## src/rtl/fastreadout_pkg.sv

```systemverilog
// fastreadout_pkg: shared constants and types for the
// measurement readout path.
package fastreadout_pkg;

  localparam logic [7:0] SYNC_BYTE_DEF = 8'hA5;

  typedef enum logic [2:0] {
    ST_IDLE,
    ST_SYNC,
    ST_SEQ,
    ST_PAYLOAD,
    ST_CSUM
  } state_t;

  function automatic int frame_len(input int width);
    return 3 + 3 * (width / 8);
  endfunction

endpackage

```

## src/rtl/meas_snapshot_buf.sv

```systemverilog
// meas_snapshot_buf: frame snapshot, one-deep pending
// buffer and saturating overrun counter.
module meas_snapshot_buf
  import fastreadout_pkg::*;
#(
  parameter int WIDTH = 32
) (
  input  logic               clk,
  input  logic               rst,
  input  logic               meas_valid,
  input  logic               idle,
  input  logic               frame_end,
  input  logic [WIDTH-1:0]   period,
  input  logic [WIDTH-1:0]   time_high,
  input  logic [WIDTH-1:0]   time_low,
  output logic [3*WIDTH-1:0] snap,
  output logic               pend_full,
  output logic [7:0]         drop_count
);

  logic [3*WIDTH-1:0] pend;
  logic [3*WIDTH-1:0] meas;
  logic cap_direct;
  logic promote;
  logic to_pend;
  logic drop;

  assign meas = {period, time_high, time_low};

  // A strobe at frame end with pending full keeps
  // pending occupied without counting a drop.
  assign cap_direct = meas_valid &
    (idle | (frame_end & ~pend_full));
  assign promote = frame_end & pend_full;
  assign to_pend = meas_valid & ~cap_direct;
  assign drop    = to_pend & pend_full & ~promote;

  always_ff @(posedge clk) begin
    if (rst) begin
      snap       <= '0;
      pend       <= '0;
      pend_full  <= 1'b0;
      drop_count <= '0;
    end else begin
      if (cap_direct)
        snap <= meas;
      else if (promote)
        snap <= pend;
      if (to_pend)
        pend <= meas;
      if (promote)
        pend_full <= to_pend;
      else if (to_pend)
        pend_full <= 1'b1;
      if (drop && drop_count != 8'hFF)
        drop_count <= drop_count + 8'd1;
    end
  end

endmodule

```

## src/rtl/meas_frame_serializer.sv

```systemverilog
// meas_frame_serializer: frames measurement snapshots
// and streams them bytewise over valid/ready.
module meas_frame_serializer
  import fastreadout_pkg::*;
#(
  parameter int         WIDTH     = 32,
  parameter logic [7:0] SYNC_BYTE = SYNC_BYTE_DEF
) (
  input  logic             CLK,
  input  logic             RST,
  input  logic             MEAS_VALID,
  input  logic [WIDTH-1:0] PERIOD,
  input  logic [WIDTH-1:0] TIME_HIGH,
  input  logic [WIDTH-1:0] TIME_LOW,
  output logic [7:0]       OUT_DATA,
  output logic             OUT_VALID,
  input  logic             OUT_READY,
  output logic             BUSY,
  output logic [7:0]       DROP_COUNT
);

  localparam int FLEN = frame_len(WIDTH);
  localparam int NPAY = FLEN - 3;
  localparam int IW   = $clog2(NPAY);
  localparam logic [IW-1:0] LAST = IW'(NPAY - 1);

  state_t state, state_n;
  logic [IW-1:0] idx, idx_n, sel;
  logic [7:0] seq, frame_seq;
  logic [7:0] csum, csum_n;
  logic [7:0] data_n, pay_byte;
  logic [3*WIDTH-1:0] snap;
  logic hs, idle, frame_end;
  logic pend_full, start;

  assign hs        = OUT_VALID & OUT_READY;
  assign idle      = (state == ST_IDLE);
  assign frame_end = (state == ST_CSUM) & hs;
  assign start     = (idle & MEAS_VALID) |
    (frame_end & (pend_full | MEAS_VALID));

  meas_snapshot_buf #(.WIDTH(WIDTH)) u_buf (
    .clk        (CLK),
    .rst        (RST),
    .meas_valid (MEAS_VALID),
    .idle       (idle),
    .frame_end  (frame_end),
    .period     (PERIOD),
    .time_high  (TIME_HIGH),
    .time_low   (TIME_LOW),
    .snap       (snap),
    .pend_full  (pend_full),
    .drop_count (DROP_COUNT)
  );

  // Byte to present after the current handshake.
  assign sel = (state == ST_SEQ) ? '0 : idx + IW'(1);

  always_comb begin
    pay_byte = '0;
    for (int i = 0; i < NPAY; i++)
      if (sel == IW'(i))
        pay_byte = snap[(NPAY-1-i)*8 +: 8];
  end

  always_comb begin
    state_n = state;
    idx_n   = idx;
    data_n  = OUT_DATA;
    csum_n  = csum;
    unique case (state)
      ST_IDLE: begin
        if (MEAS_VALID) begin
          state_n = ST_SYNC;
          data_n  = SYNC_BYTE;
        end
      end
      ST_SYNC: begin
        if (hs) begin
          state_n = ST_SEQ;
          data_n  = frame_seq;
        end
      end
      ST_SEQ: begin
        if (hs) begin
          state_n = ST_PAYLOAD;
          idx_n   = '0;
          data_n  = pay_byte;
          csum_n  = OUT_DATA;
        end
      end
      ST_PAYLOAD: begin
        if (hs) begin
          csum_n = csum ^ OUT_DATA;
          if (idx == LAST) begin
            state_n = ST_CSUM;
            data_n  = csum ^ OUT_DATA;
          end else begin
            idx_n  = sel;
            data_n = pay_byte;
          end
        end
      end
      ST_CSUM: begin
        if (hs) begin
          if (pend_full | MEAS_VALID) begin
            state_n = ST_SYNC;
            data_n  = SYNC_BYTE;
          end else begin
            state_n = ST_IDLE;
          end
        end
      end
      default: state_n = ST_IDLE;
    endcase
  end

  always_ff @(posedge CLK) begin
    if (RST) begin
      state     <= ST_IDLE;
      idx       <= '0;
      OUT_DATA  <= '0;
      OUT_VALID <= 1'b0;
      BUSY      <= 1'b0;
      seq       <= '0;
      frame_seq <= '0;
      csum      <= '0;
    end else begin
      state     <= state_n;
      idx       <= idx_n;
      OUT_DATA  <= data_n;
      OUT_VALID <= (state_n != ST_IDLE);
      BUSY      <= (state_n != ST_IDLE);
      csum      <= csum_n;
      if (start) begin
        frame_seq <= seq;
        seq       <= seq + 8'd1;
      end
    end
  end

endmodule

```

## config.mk

```make
export PLATFORM = ihp-sg13g2
export DESIGN_NAME = meas_frame_serializer
export DESIGN_NICKNAME = d
export VERILOG_FILES = /design/src/rtl/fastreadout_pkg.sv /design/src/rtl/meas_snapshot_buf.sv /design/src/rtl/meas_frame_serializer.sv
export SDC_FILE = /design/constraint.sdc
export NUM_CORES = 1
export LEC_CHECK = 0
export BUFFER_PORTS_ARGS = -buffer_cell sg13g2_buf_2
export CORE_ASPECT_RATIO = 1.75
export CORE_UTILIZATION = 45
export DETAILED_ROUTE_END_ITERATION = 16
export GPL_ROUTABILITY_DRIVEN = 0
export PLACE_DENSITY = 0.75
export SETUP_SLACK_MARGIN = 0.5
export SLEW_MARGIN = 20
export SYNTH_ARGS = -nofsm -noshare
export SYNTH_HDL_FRONTEND = slang
export SYNTH_SLANG_ARGS = --single-unit
```

## constraint.sdc

```tcl
create_clock -name CLK -period 1.81 [get_ports CLK]
set_input_delay 0.181 -clock CLK [delete_from_list [all_inputs] [get_ports CLK]]
set_output_delay 0.181 -clock CLK [all_outputs]
set_load 0.05 [all_outputs]
```

# After elaboration in Yosys (flattened, before gate mapping)

Index checks and enable logic that the tools add are counted.

Add/sub/neg operators: 3
Equality and inequality tests: 24
Mux-type cells: 40
Bitwise operators: 17
Reductions and logical operators: 11

Operators with widths:

| kind                | number |
|---|---|
| $mux 96             | 2 |
| $mux 8              | 21 |
| $pmux 8 s5          | 1 |
| $eq 4x4->1 const B  | 5 |
| $mux 3              | 6 |
| $add 8x1->8 const B | 2 |
| $eq 4x3->1 const B  | 4 |
| $mux 4              | 4 |
| $pmux 8 s2          | 1 |
| $pmux 3 s5          | 1 |
| $ne 2x2->1 const B  | 6 |
| $and 1x1->1         | 10 |
| $eq 4x2->1 const B  | 2 |
| $ne 8x8->1 const B  | 1 |
| $pmux 4 s2          | 1 |
| $xor 8x8->8         | 1 |
| $reduce_and 7->1    | 1 |
| $eq 3x2->1 const B  | 2 |
| $reduce_bool 2->1   | 3 |
| $reduce_bool 5->1   | 1 |
| $add 4x1->4 const B | 1 |
| $eq 4x1->1 const B  | 1 |
| $logic_not 4->1     | 1 |
| $reduce_and 4->1    | 1 |
| 10 further kinds    | 16 |

Flip-flop bits (word level): 241
Input port bits: 100
Output and inout bits: 18
Logic and storage cells: 106

# Depth between registers and ports, before layout

Gate-level depths: netlist of the first run.

Depth after elaboration: 18
Gate-level depth with buffers: 10
Depth with buffers taken out: 6

# Modules after synthesis

From an unflattened synthesis of the first run, not the netlist that was laid out.

Cells, all modules: 1431
Area total of the unflattened synthesis: 23709.2 um^2

By module, submodules not included:

| module                | times used | cells an instance | area each (um^2) | seq. area each (um^2) |
|---|---|---|---|---|
| meas_snapshot_buf     | 1          | 1005              | 17752.1          | 9846.7 |
| meas_frame_serializer | 1          | 426               | 5957.1           | 1959.6 |

# Worst setup path before layout of the first run

No wires, ideal clock.

Kind: flip-flop to flip-flop
Start: register, netlist name BUSY
End: register u_buf.snap[55]
Library setup time: 126 ps
Data arrival time: 1281 ps
Required time: 1684 ps
Slack: 403 ps
Stages on the path, launching flop included: 10
Buffers on the path: 3
Period minus slack after synthesis: 1407 ps
Cells stage by stage: dfrbpq_1 -> nand2_2 -> o21ai_1 -> and3_1 -> buf_4 -> buf_8 -> buf_4 -> mux2_1 -> nor2_1 -> nor3_1

RTL lines:

| item                 | line                    | RTL |
|---|---|---|
| to (signal assigned) | meas_snapshot_buf.sv:46 | `snap <= meas;` |
| to (signal assigned) | meas_snapshot_buf.sv:48 | `snap <= pend;` |
| to (decl)            | meas_snapshot_buf.sv:16 | `output logic [3*WIDTH-1:0] snap,` |

# Worst setup path after layout of the first run

Start: register state[2]
End: register OUT_DATA[2]

Word-level cells in the longest chain between the ends: 18
Elaborated cells between the ends (all ways): 42
Classes of those cells: eq/ne (21); mux (17); reduce/logical (4)

Ends and longest elaborated chain:

| item                   | line                                                     | RTL |
|---|---|---|
| from (decl)            | meas_frame_serializer.sv:27                              | `state_t state, state_n;` |
| from (signal assigned) | meas_frame_serializer.sv:129                             | `state <= state_n;` |
| $eq 3x2->1             | meas_frame_serializer.sv:57, meas_frame_serializer.sv:71 |  |
| $mux 4                 | meas_frame_serializer.sv:57                              | `assign sel = (state == ST_SEQ) ? '0 : idx + IW'(1);` |
| $logic_not 4->1        | meas_frame_serializer.sv:62                              | `if (sel == IW'(i))` |
| $mux 8 (12 in series)  | meas_frame_serializer.sv:62                              |  |
| $mux 8                 | meas_frame_serializer.sv:95                              | `if (idx == LAST) begin` |
| $mux 8                 | meas_frame_serializer.sv:93                              | `if (hs) begin` |
| $pmux 8 s5             | meas_frame_serializer.sv:71                              | `unique case (state)` |
| to (signal assigned)   | meas_frame_serializer.sv:131                             | `OUT_DATA <= data_n;` |
| to (decl)              | meas_frame_serializer.sv:15                              | `output logic [7:0] OUT_DATA,` |

Several ways; a longest one is shown, not always the timed one. The select of a mux whose other input is x is not followed.
A chain may end at the register's enable or synchronous reset.

==> flow_metrics.env, run 1 <==
export IMPL_status="finished, final reports clean"
export IMPL_ys_seq_area_frac=0.508
export IMPL_grt_max_degree=9
export IMPL_drv_fanout=0
export IMPL_die_area_um2=69400
export IMPL_cp_slowest_stage_delay_ns=0.22
export IMPL_fin_ws_ns=0.415
export IMPL_drv_cap=0
export IMPL_nets=2034
export IMPL_port_buffers=117
export IMPL_fin_tns_setup_ns=0
export IMPL_reg2reg_slack_ns=0.42
export IMPL_final_common_cell="tiehi"
export IMPL_clk_latency_ns=0.26
export IMPL_ios=118
export IMPL_holdCritPathClass="input port to flop"
export IMPL_r2r_end="OUT_DATA[2]$_SDFFE_PP0P_"
export IMPL_drive_gt1_frac=0.245
export IMPL_synth_seq_cells=241
export IMPL_routed_wl_um=53800
export IMPL_die_h_um=336
export IMPL_drt_wirelength_per_cell_um=27.8
export IMPL_cp_arrival_ns=1.52
export IMPL_powerDensity_nw_per_um2=468
export IMPL_tap_cells=0
export IMPL_end_kind="flop"
export IMPL_vias=11600
export IMPL_drc=0
export IMPL_root_buffer="buf_16"
export IMPL_path_cells="buf_8 -> buf_8 -> nand2b_2 -> o21ai_1 -> or2_1 -> nand4_1 -> a221oi_1 -> a21oi_1"
export IMPL_grt_util_all_layers=0.0950
export IMPL_ctsHtreeMaxLevel=3
export IMPL_slew_viol_final=0
export IMPL_crit_end="OUT_DATA[2]$_SDFFE_PP0P_"
export IMPL_num_rows=79
export IMPL_num_antenna_cells=0
export IMPL_fin_skew_ns=0.00467
export IMPL_antenna_found_initial=0
export IMPL_start_util=0.454
export IMPL_synth_cells=1411
export IMPL_grt_pass1_vias=11200
export IMPL_finalCritPeriodShare=0.771
export IMPL_tritoncts="built"
export IMPL_final_cell_mix="tiehi, dfrbpq_1, nor2_1"
export IMPL_max_freq_mhz=717
export IMPL_drt_iter0_drc=796
export IMPL_ctsLongestPathBuffers=3
export IMPL_ctsHoldBuffers=0
export IMPL_r2r_start="state[2]$_SDFF_PP0_"
export IMPL_slowest_stage="o21ai_1"
export IMPL_drt_first_pass_iters=5
export IMPL_r2r_cells=8
export IMPL_final_hold_violation_count=0
export IMPL_pre_cts_ws_ns=0.232
export IMPL_cp_start_kind="flop"
export IMPL_syn_area_um2=23200
export IMPL_vias_per_cell=6.00
export IMPL_leakage_nw=1490
export IMPL_peakVddDrop_v=0.00607
export IMPL_ys_warnings_count=1
export IMPL_criticalPathCategory="flop to flop"
export IMPL_cts_sinks=241
export IMPL_path_max_fanout=6
export IMPL_crit_buf_inv=2
export IMPL_path_clk_slew_ns=0.02
export IMPL_areaGrowthSynthToFinish_pct=34.0
export IMPL_hpwl_um=39500
export IMPL_coreArea_um2=51200
export IMPL_ys_types=37
export IMPL_die_w_um=207
export IMPL_cp_startpoint="state[2]$_SDFF_PP0_"
export IMPL_ant_nets=0
export IMPL_tightest_slew_ns=0.269
export IMPL_slew_headroom=0.893
export IMPL_path_delay_family="compound AO/OA/AOI/OAI gates"
export IMPL_path_common_cell="buf_8"
export IMPL_path_depth=8
export IMPL_post_route_min_period_ns=1.39
export IMPL_rsz0062_at_grt="true"
export IMPL_setup_viol=0
export IMPL_grt_pass1_wl_um=76400
export IMPL_grt_remaining_overflow=0
export IMPL_worstPathRequired_ns=1.93
export IMPL_cts_made_buffers=40
export IMPL_syn_area_per_cell_um2=16.5
-- metal layers --
layer | routed length [um] | track usage
Metal4 | 4770 | 0.00998
Metal3 | 18800 | 0.123
Metal2 | 30200 | 0.262
Metal5 | 72 | 0
-- stage by stage --
step | instances | area (um2) | utilization | hold WS [ns] | power [mW]
6_report | 1935 | 31100 | 0.608 | 0.107 | 14.6
5_1_grt | 1935 | 31100 | 0.608 | 0.0742 | 15.0
4_1_cts | 1890 | 28900 | 0.564 | 0.0672 | 14.2
3_5_place_dp | 1826 | 26300 | 0.514 | 0.290 | 9.16
3_3_place_gp | 1826 | 26300 | 0.514 | 0.282 | 9.13
2_1_floorplan | 1651 | 25000 | - | 0.276 | 8.71
-- sequential cells by signal, summed over array words and instances, names as in the netlist --
register and flops:
u_buf.pend 96, u_buf.snap 96, OUT_DATA 8, csum 8, frame_seq 8, seq 8, u_buf.drop_count 8, idx 4
state 3, BUSY 1, u_buf.pend_full 1
-- worst reg2reg max path, stage delays in order (launching register included) --
cell      delay, ns
dfrbpq_2       0.20
buf_8          0.09
buf_8          0.07
nand2b_2       0.15
o21ai_1        0.22
or2_1          0.12
nand4_1        0.14
a221oi_1       0.16
a21oi_1        0.11
-- final cells by class --
cell class                 count  area [um2]
timing repair buffer         362        4640
inverter                      16        92.5
clock inverter                 1        5.44
tie                          241        1750
clock buffer                  42        1910
multi-input combinational   1032       10900
fill                        2553       20000
sequential                   241       11800
-- Yosys cell counts --
cell / n / area share
a221oi_1: 22 / 0.014
mux4_1: 4 / 0.0066
nand2_2: 1 / 0.00047
mux2_1: 119 / 0.093
nand4_1: 17 / 0.0080
xnor2_1: 4 / 0.0025
buf_1: 53 / 0.017
a22oi_1: 18 / 0.0084
xor2_1: 18 / 0.011
nor2b_2: 1 / 0.00055
a21oi_1: 125 / 0.049
or2_1: 3 / 0.0012
nand2b_2: 1 / 0.00062
tiehi: 1 / 0.00031
buf_2: 47 / 0.018
nand2b_1: 16 / 0.0062
and3_1: 7 / 0.0038
nor3_2: 1 / 0.00070
and2_1: 12 / 0.0047
nor2_1: 232 / 0.072
o21ai_1: 28 / 0.011
nor3_1: 105 / 0.041
nor4_1: 8 / 0.0037
nand3b_1: 3 / 0.0016
inv_2: 1 / 0.00031
inv_1: 15 / 0.0035
a21oi_2: 2 / 0.0012
nor2_2: 2 / 0.00094
and4_1: 3 / 0.0019
buf_4: 13 / 0.0081
nand3_1: 30 / 0.012
nand2_1: 233 / 0.073
nor2b_1: 11 / 0.0043
a21o_1: 5 / 0.0027
buf_8: 8 / 0.0081
dfrbpq_1: 241 / 0.51
or3_1: 1 / 0.00055
-- timing repair --
item,CTS,global route
setup endpoints to repair,212,209
pin swaps,21,94
setup buffers,21,45
gates resized for setup,109,290
-- power breakdown --
| group | internal (mW) | switching [mW] | total [mW] |
|---|---|---|---|
| clock | 3.38 | 1.63 | 5.00 |
| combinational | 0.847 | 0.865 | 1.71 |
| sequential | 7.66 | 0.191 | 7.85 |
-- worst min path at each step --
stage	startpoint	end	slack [ns]	depth (start not counted)
after floorplan	frame_seq[0]$_SDFFE_PP0P_	frame_seq[0]$_SDFFE_PP0P_	0.28	2
after global placement	u_buf.pend[8]$_SDFFE_PP0P_	u_buf.pend[8]$_SDFFE_PP0P_	0.28	2
after detailed placement	u_buf.pend[44]$_SDFFE_PP0P_	u_buf.pend[44]$_SDFFE_PP0P_	0.29	2
after CTS	TIME_LOW[12]	u_buf.pend[12]$_SDFFE_PP0P_	0.07	3
after global routing	PERIOD[0]	u_buf.pend[64]$_SDFFE_PP0P_	0.07	3
final	TIME_LOW[4]	u_buf.pend[4]$_SDFFE_PP0P_	0.11	3
-- cells by family (layout without fill, tap and decap cells) --
kind of cell | after synthesis | after routing | synth area share
flops | 241 | 241 | 0.508
other cells | 1 | 241 | 0.000312
mux | 123 | 123 | 0.0995
simple gates | 687 | 687 | 0.237
compound gates | 200 | 200 | 0.0859
buf+inv | 137 | 421 | 0.0550
xor+xnor | 22 | 22 | 0.0137
No activity file was read; power rests on OpenSTA's default activity.
==> run 2, diff against run 1 <==
==> constraint.sdc (replaced) <==
create_clock -name CLK -period 1.3 [get_ports CLK]
set_input_delay 0.13 -clock CLK [delete_from_list [all_inputs] [get_ports CLK]]
set_output_delay 0.13 -clock CLK [all_outputs]
set_load 0.05 [all_outputs]
==> run 2 against run 1 <==
Net effect: the flow now finishes with violations (negative setup slack); cell count is 5.0% higher; combinational power grew 94%; worst hold slack worse by 0.062 ns; sequential cell count did not move; critical endpoint is now BUSY$_SDFF_PP0_.
==> flow_metrics.env, run 2 (synthesis results as in run 1) <==
export IMPL_die_w_um=207
export IMPL_detailed_place_area_um2=27900
export IMPL_die_area_um2=69400
export IMPL_r2r_end="BUSY$_SDFF_PP0_"
export IMPL_finalNonFillerCells=2032
export IMPL_cp_start_kind="flop"
export IMPL_fin_skew_ns=0.00919
export IMPL_whs_endpoint="u_buf.pend[12]$_SDFFE_PP0P_"
export IMPL_setup_viol=66
export IMPL_drc=0
export IMPL_start_util=0.454
export IMPL_ios=118
export IMPL_port_buffers=117
export IMPL_path_max_fanout=8
export IMPL_coreArea_um2=51200
export IMPL_reg2reg_slack_ns=-0.12
export IMPL_r2r_start="idx[1]$_SDFFE_PP0P_"
export IMPL_rsz0062_at_grt="true"
export IMPL_finalCritPeriodShare=1.09
export IMPL_slew_viol_final=0
export IMPL_grt_pass1_vias=11800
export IMPL_min_path_cells=3
export IMPL_grt_pass1_wl_um=84800
export IMPL_clk_latency_ns=0.26
export IMPL_swShare=0.194
export IMPL_wl_metal2_um=34200
export IMPL_fin_ws_ns=-0.121
export IMPL_peakVddDrop_v=0.00981
export IMPL_pre_cts_ws_ns=-0.196
export IMPL_reg_largest_list="u_buf.pend x96, u_buf.snap x96"
export IMPL_grt_util_all_layers=0.107
export IMPL_pwr_share_seq=0.514
export IMPL_worstPathRequired_ns=1.44
export IMPL_grt_remaining_overflow=0
export IMPL_num_antenna_cells=0
export IMPL_hpwl_um=42100
export IMPL_drive_gt1_frac=0.375
export IMPL_tap_cells=0
export IMPL_cts_sinks=241
export IMPL_final_common_cell="tiehi"
export IMPL_drt_iter0_drc=1173
export IMPL_tightest_slew_ns=0.353
export IMPL_r2r_cells=8
export IMPL_drv_cap=0
export IMPL_holdCritPathClass="input port to flop"
export IMPL_metal4_length_um=7380
export IMPL_violations="negative setup slack"
export IMPL_slowest_stage="dfrbpq_2"
export IMPL_status="complete, but fails checks"
export IMPL_antenna_found_initial=0
export IMPL_root_buffer="buf_16"
export IMPL_slew_headroom=0.859
export IMPL_final_hold_violation_count=0
export IMPL_pwr_share_comb=0.156
export IMPL_cp_slowest_stage_delay_ns=0.22
export IMPL_crit_buf_inv=3
export IMPL_path_clk_slew_ns=0.02
export IMPL_ctsLongestPathBuffers=3
export IMPL_post_route_min_period_ns=1.42
export IMPL_nets=2131
export IMPL_areaGrowthSynthToFinish_pct=49.6
export IMPL_tritoncts="built"
export IMPL_path_cells="buf_8 -> nor2b_2 -> nand3_1 -> nand3_1 -> buf_1 -> buf_1 -> a221oi_1 -> or3_1"
export IMPL_dp_cells=1923
export IMPL_ant_nets=0
export IMPL_drt_first_pass_iters=5
export IMPL_num_rows=79
export IMPL_drt_wirelength_per_cell_um=30.7
export IMPL_internal_power_mw=17.1
export IMPL_nFillCells=2079
export IMPL_path_delay_family="simple AND/OR/NAND/NOR gates"
export IMPL_dr_wl_metal3_um=20700
export IMPL_cp_arrival_ns=1.56
export IMPL_end_kind="flop"
export IMPL_power_switching_mw=4.14
export IMPL_ctsHtreeMaxLevel=3
export IMPL_finish_instance_area_um2=34800
export IMPL_grt_max_degree=9
export IMPL_top_layer="Metal5"
export IMPL_clkPwrFrac=0.330
export IMPL_holdCritStartpoint="TIME_LOW[12]"
export IMPL_vias=12700
export IMPL_powerDensity_nw_per_um2=612
export IMPL_max_freq_mhz=704
export IMPL_criticalPathCategory="flop to flop"
export IMPL_vias_per_cell=6.27
export IMPL_final_cell_mix="tiehi, dfrbpq_1, buf_1"
export IMPL_drv_fanout=0
export IMPL_routed_wl_um=62400
export IMPL_cts_made_buffers=40
export IMPL_leakage_nw=1400
export IMPL_die_h_um=336
run 2: per-layer routing:
layer	up-vias	global-route usage
Metal5	-	0
Metal4	35	0.0122
Metal3	804	0.130
Metal2	5882	0.304
Metal1	6012	-
run 2: timing repair:
item | in CTS | in global routing
setup buffers | 40 | 24
hold buffers | 0 | 2
resized for setup | 399 | 228
hold endpoints to repair | 0 | 2
pin swaps | 138 | 102
setup endpoints to repair | 252 | 258
run 2: area by class of cell:
class,instances,area [um2],share of cell area
flip-flops and latches,241,11800,0.341
multi-input cells,1032,12000,0.345
inverters,16,88.9,0.00256
clock inverters,1,5.44,0.000157
clock buffers,42,1910,0.0548
repair buffers,459,7180,0.206
tie cells,241,1750,0.0503
run 2: power groups by stage:
stage               sequential [mW]  clock (mW)  combinational (mW)
floorplan                      10.9           0                1.30
global placement               11.0           0                2.00
detailed placement             11.0           0                2.05
CTS                            10.9        7.02                2.77
global route                   11.0        7.29                3.50
finish                         10.9        7.02                3.32
run 2: stage by stage:
stage | setup TNS, ns | hold slack, ns | total power [mW] | utilization
global placement | -0.687 | 0.285 | 13.0 | 0.545
floorplan | 0 | 0.236 | 12.2 | -
global route | -10.64 | 0.00133 | 21.8 | 0.679
detailed placement | -9.00 | 0.288 | 13.0 | 0.545
CTS | -0.0238 | 0.0128 | 20.7 | 0.643
finish | -2.55 | 0.0445 | 21.3 | 0.679
run 2: worst reg2reg max path: stages, from the launching register on:
cell and delay [ns]:
dfrbpq_2 0.22, buf_8 0.10, nor2b_2 0.20, nand3_1 0.21
nand3_1 0.14, buf_1 0.10, buf_1 0.08, a221oi_1 0.09
or3_1 0.17
run 2: worst max-delay path by stage:
stage                        startpoint                           to  cells after the start
floorplan               BUSY$_SDFF_PP0_  u_buf.pend[21]$_SDFFE_PP0P_                     10
global placement    state[0]$_SDFF_PP0_     OUT_DATA[5]$_SDFFE_PP0P_                      7
detailed placement  state[2]$_SDFF_PP0_  u_buf.snap[66]$_SDFFE_PP0P_                      9
CTS                 state[0]$_SDFF_PP0_     OUT_DATA[1]$_SDFFE_PP0P_                      8
global route        state[1]$_SDFF_PP0_          seq[6]$_SDFFE_PP0P_                      9
finish              idx[1]$_SDFFE_PP0P_              BUSY$_SDFF_PP0_                      8
==> run 3, diff against run 2 <==
--- a/config.mk
+++ b/config.mk
@@ -11,8 +11,9 @@
 export DETAILED_ROUTE_END_ITERATION = 16
 export GPL_ROUTABILITY_DRIVEN = 0
 export PLACE_DENSITY = 0.75
+export REMOVE_ABC_BUFFERS = 1
 export SETUP_SLACK_MARGIN = 0.5
-export SLEW_MARGIN = 20
+export SLEW_MARGIN = 30
 export SYNTH_ARGS = -nofsm -noshare
 export SYNTH_HDL_FRONTEND = slang
 export SYNTH_SLANG_ARGS = --single-unit
==> run 3 against run 2 <==
Net effect: worst setup slack improved by 0.090 ns; first-iteration DRC count down 25%; critical endpoint is now OUT_DATA[7]$_SDFFE_PP0P_; sequential power is essentially flat; largest cell class is now sequential cells; the run still ends with negative setup slack unresolved; total power is 1.4% lower.
==> flow_metrics.env, run 3 (synthesis results as in run 1) <==
export IMPL_routed_wl_um=56300
export IMPL_r2r_cells=9
export IMPL_criticalPathCategory="flop to flop"
export IMPL_r2r_end="OUT_DATA[7]$_SDFFE_PP0P_"
export IMPL_ant_nets=0
export IMPL_tap_cells=0
export IMPL_grt_max_degree=9
export IMPL_ctsHoldBuffers=0
export IMPL_fin_ws_ns=-0.0307
export IMPL_antenna_found_initial=0
export IMPL_post_route_min_period_ns=1.33
export IMPL_ctsHtreeMaxLevel=3
export IMPL_finalCritPeriodShare=1.02
export IMPL_tightest_slew_ns=0.298
export IMPL_tritoncts="built"
export IMPL_vias=12100
export IMPL_drc=0
export IMPL_worstPathRequired_ns=1.44
export IMPL_coreArea_um2=51200
export IMPL_die_h_um=336
export IMPL_drt_first_pass_iters=5
export IMPL_drv_cap=0
export IMPL_drive_gt1_frac=0.350
export IMPL_cp_arrival_ns=1.47
export IMPL_total_power_mw=21.0
export IMPL_hpwl_um=39100
export IMPL_port_buffers=117
export IMPL_slew_viol_final=0
export IMPL_cts_made_buffers=40
export IMPL_fin_skew_ns=0.00815
export IMPL_whs_endpoint="u_buf.pend[1]$_SDFFE_PP0P_"
export IMPL_rsz0062_at_grt="true"
export IMPL_grt_remaining_overflow=0
export IMPL_max_freq_mhz=751
export IMPL_drt_wirelength_per_cell_um=28.1
export IMPL_drv_fanout=0
export IMPL_ios=118
export IMPL_end_kind="flop"
export IMPL_start_util=0.454
export IMPL_grt_pass1_wl_um=79700
export IMPL_holdCritPathClass="input port to flop"
export IMPL_die_area_um2=69400
export IMPL_areaGrowthSynthToFinish_pct=46.9
export IMPL_num_rows=79
export IMPL_vias_per_cell=6.01
export IMPL_nFillCells=2180
export IMPL_final_hold_violation_count=0
export IMPL_r2r_start="BUSY$_SDFF_PP0_"
export IMPL_fin_tns_setup_ns=-0.0627
export IMPL_reg2reg_slack_ns=-0.03
export IMPL_cts_sinks=241
export IMPL_leakage_nw=1410
export IMPL_final_cell_mix="tiehi, dfrbpq_1, buf_1"
export IMPL_holdCritStartpoint="TIME_LOW[1]"
export IMPL_setup_viol=7
export IMPL_slew_headroom=0.881
export IMPL_cp_start_kind="flop"
export IMPL_powerDensity_nw_per_um2=615
export IMPL_status="complete, but fails checks"
export IMPL_path_max_fanout=3
export IMPL_clk_latency_ns=0.26
export IMPL_die_w_um=207
export IMPL_final_common_cell="tiehi"
export IMPL_grt_pass1_vias=11800
export IMPL_violations="negative setup slack"
export IMPL_num_antenna_cells=0
export IMPL_grt_util_all_layers=0.0986
export IMPL_drt_iter0_drc=877
export IMPL_reg_largest_list="u_buf.pend x96, u_buf.snap x96"
export IMPL_nets=2105
export IMPL_peakVddDrop_v=0.0124
export IMPL_ctsLongestPathBuffers=3
export IMPL_root_buffer="buf_16"
export IMPL_min_path_cells=3
export IMPL_path_clk_slew_ns=0.02
## run 3: timing repair
action,CTS,global route
setup endpoints to repair,258,259
pin swaps,82,119
resized for setup,322,323
setup buffers,34,31
hold endpoints to repair,0,0
## run 3: layout make-up
cell class / count / area, um2 / area share
timing repair buffer: 433 / 6920 / 0.203
clock inverter: 1 / 5.44 / 0.000159
multi-input combinational: 1032 / 11600 / 0.340
inverter: 16 / 94.3 / 0.00276
tie: 241 / 1750 / 0.0512
sequential: 241 / 11800 / 0.347
clock buffer: 42 / 1910 / 0.0558
## run 3: how the worst max path moves through the flow
| stage | slack (ns) | cells after the start | start | endpoint |
|---|---|---|---|---|
| 2_1_floorplan | -3.37 | 6 | BUSY$_SDFF_PP0_ | u_buf.pend[0]$_SDFFE_PP0P_ |
| 3_3_place_gp | -0.07 | 7 | state[1]$_SDFF_PP0_ | OUT_DATA[7]$_SDFFE_PP0P_ |
| 3_5_place_dp | -0.14 | 8 | state[2]$_SDFF_PP0_ | u_buf.snap[37]$_SDFFE_PP0P_ |
| 4_1_cts | 0.04 | 8 | idx[2]$_SDFFE_PP0P_ | OUT_DATA[1]$_SDFFE_PP0P_ |
| 5_1_grt | -0.10 | 9 | BUSY$_SDFF_PP0_ | OUT_DATA[7]$_SDFFE_PP0P_ |
| 6_report | -0.03 | 9 | BUSY$_SDFF_PP0_ | OUT_DATA[7]$_SDFFE_PP0P_ |
## run 3: critical path: stages (launching register included)
cell	delay (ns)
dfrbpq_2	0.18
buf_1	0.08
buf_8	0.08
and2_2	0.12
buf_8	0.09
nand2_2	0.07
a221oi_1	0.20
nand3_1	0.17
nor4_2	0.16
nor2b_1	0.06
## run 3: power by group
group	internal [mW]	total, mW	switching [mW]
Clock	4.70	6.99	2.29
Combinational	1.67	3.08	1.41
Sequential	10.7	10.9	0.240
Total	17.0	21.0	3.94
## run 3: layer usage
layer	GRT usage	wire length, um	part of all wire	vias to the layer above
Metal1	-	-	-	5968
Metal2	0.277	32900	0.59	5586
Metal3	0.126	19600	0.35	508
Metal4	0.00697	3760	0.067	4
Metal5	0	21	0.00037	-
## run 3: per-stage QoR
| step | worst slack (ns) | cell area, um2 | instances | utilization | hold slack, ns |
|---|---|---|---|---|---|
| after global routing | -0.100 | 34100 | 2006 | 0.667 | 0.00989 |
| after global placement | -0.0701 | 27400 | 1893 | 0.536 | 0.283 |
| after detailed placement | -0.140 | 27500 | 1898 | 0.536 | 0.290 |
| final | -0.0307 | 34100 | 2006 | 0.667 | 0.0512 |
| after floorplan | -3.37 | 23800 | 1530 | - | 0.183 |
| after CTS | 0.0426 | 31800 | 1975 | 0.622 | 0.00921 |
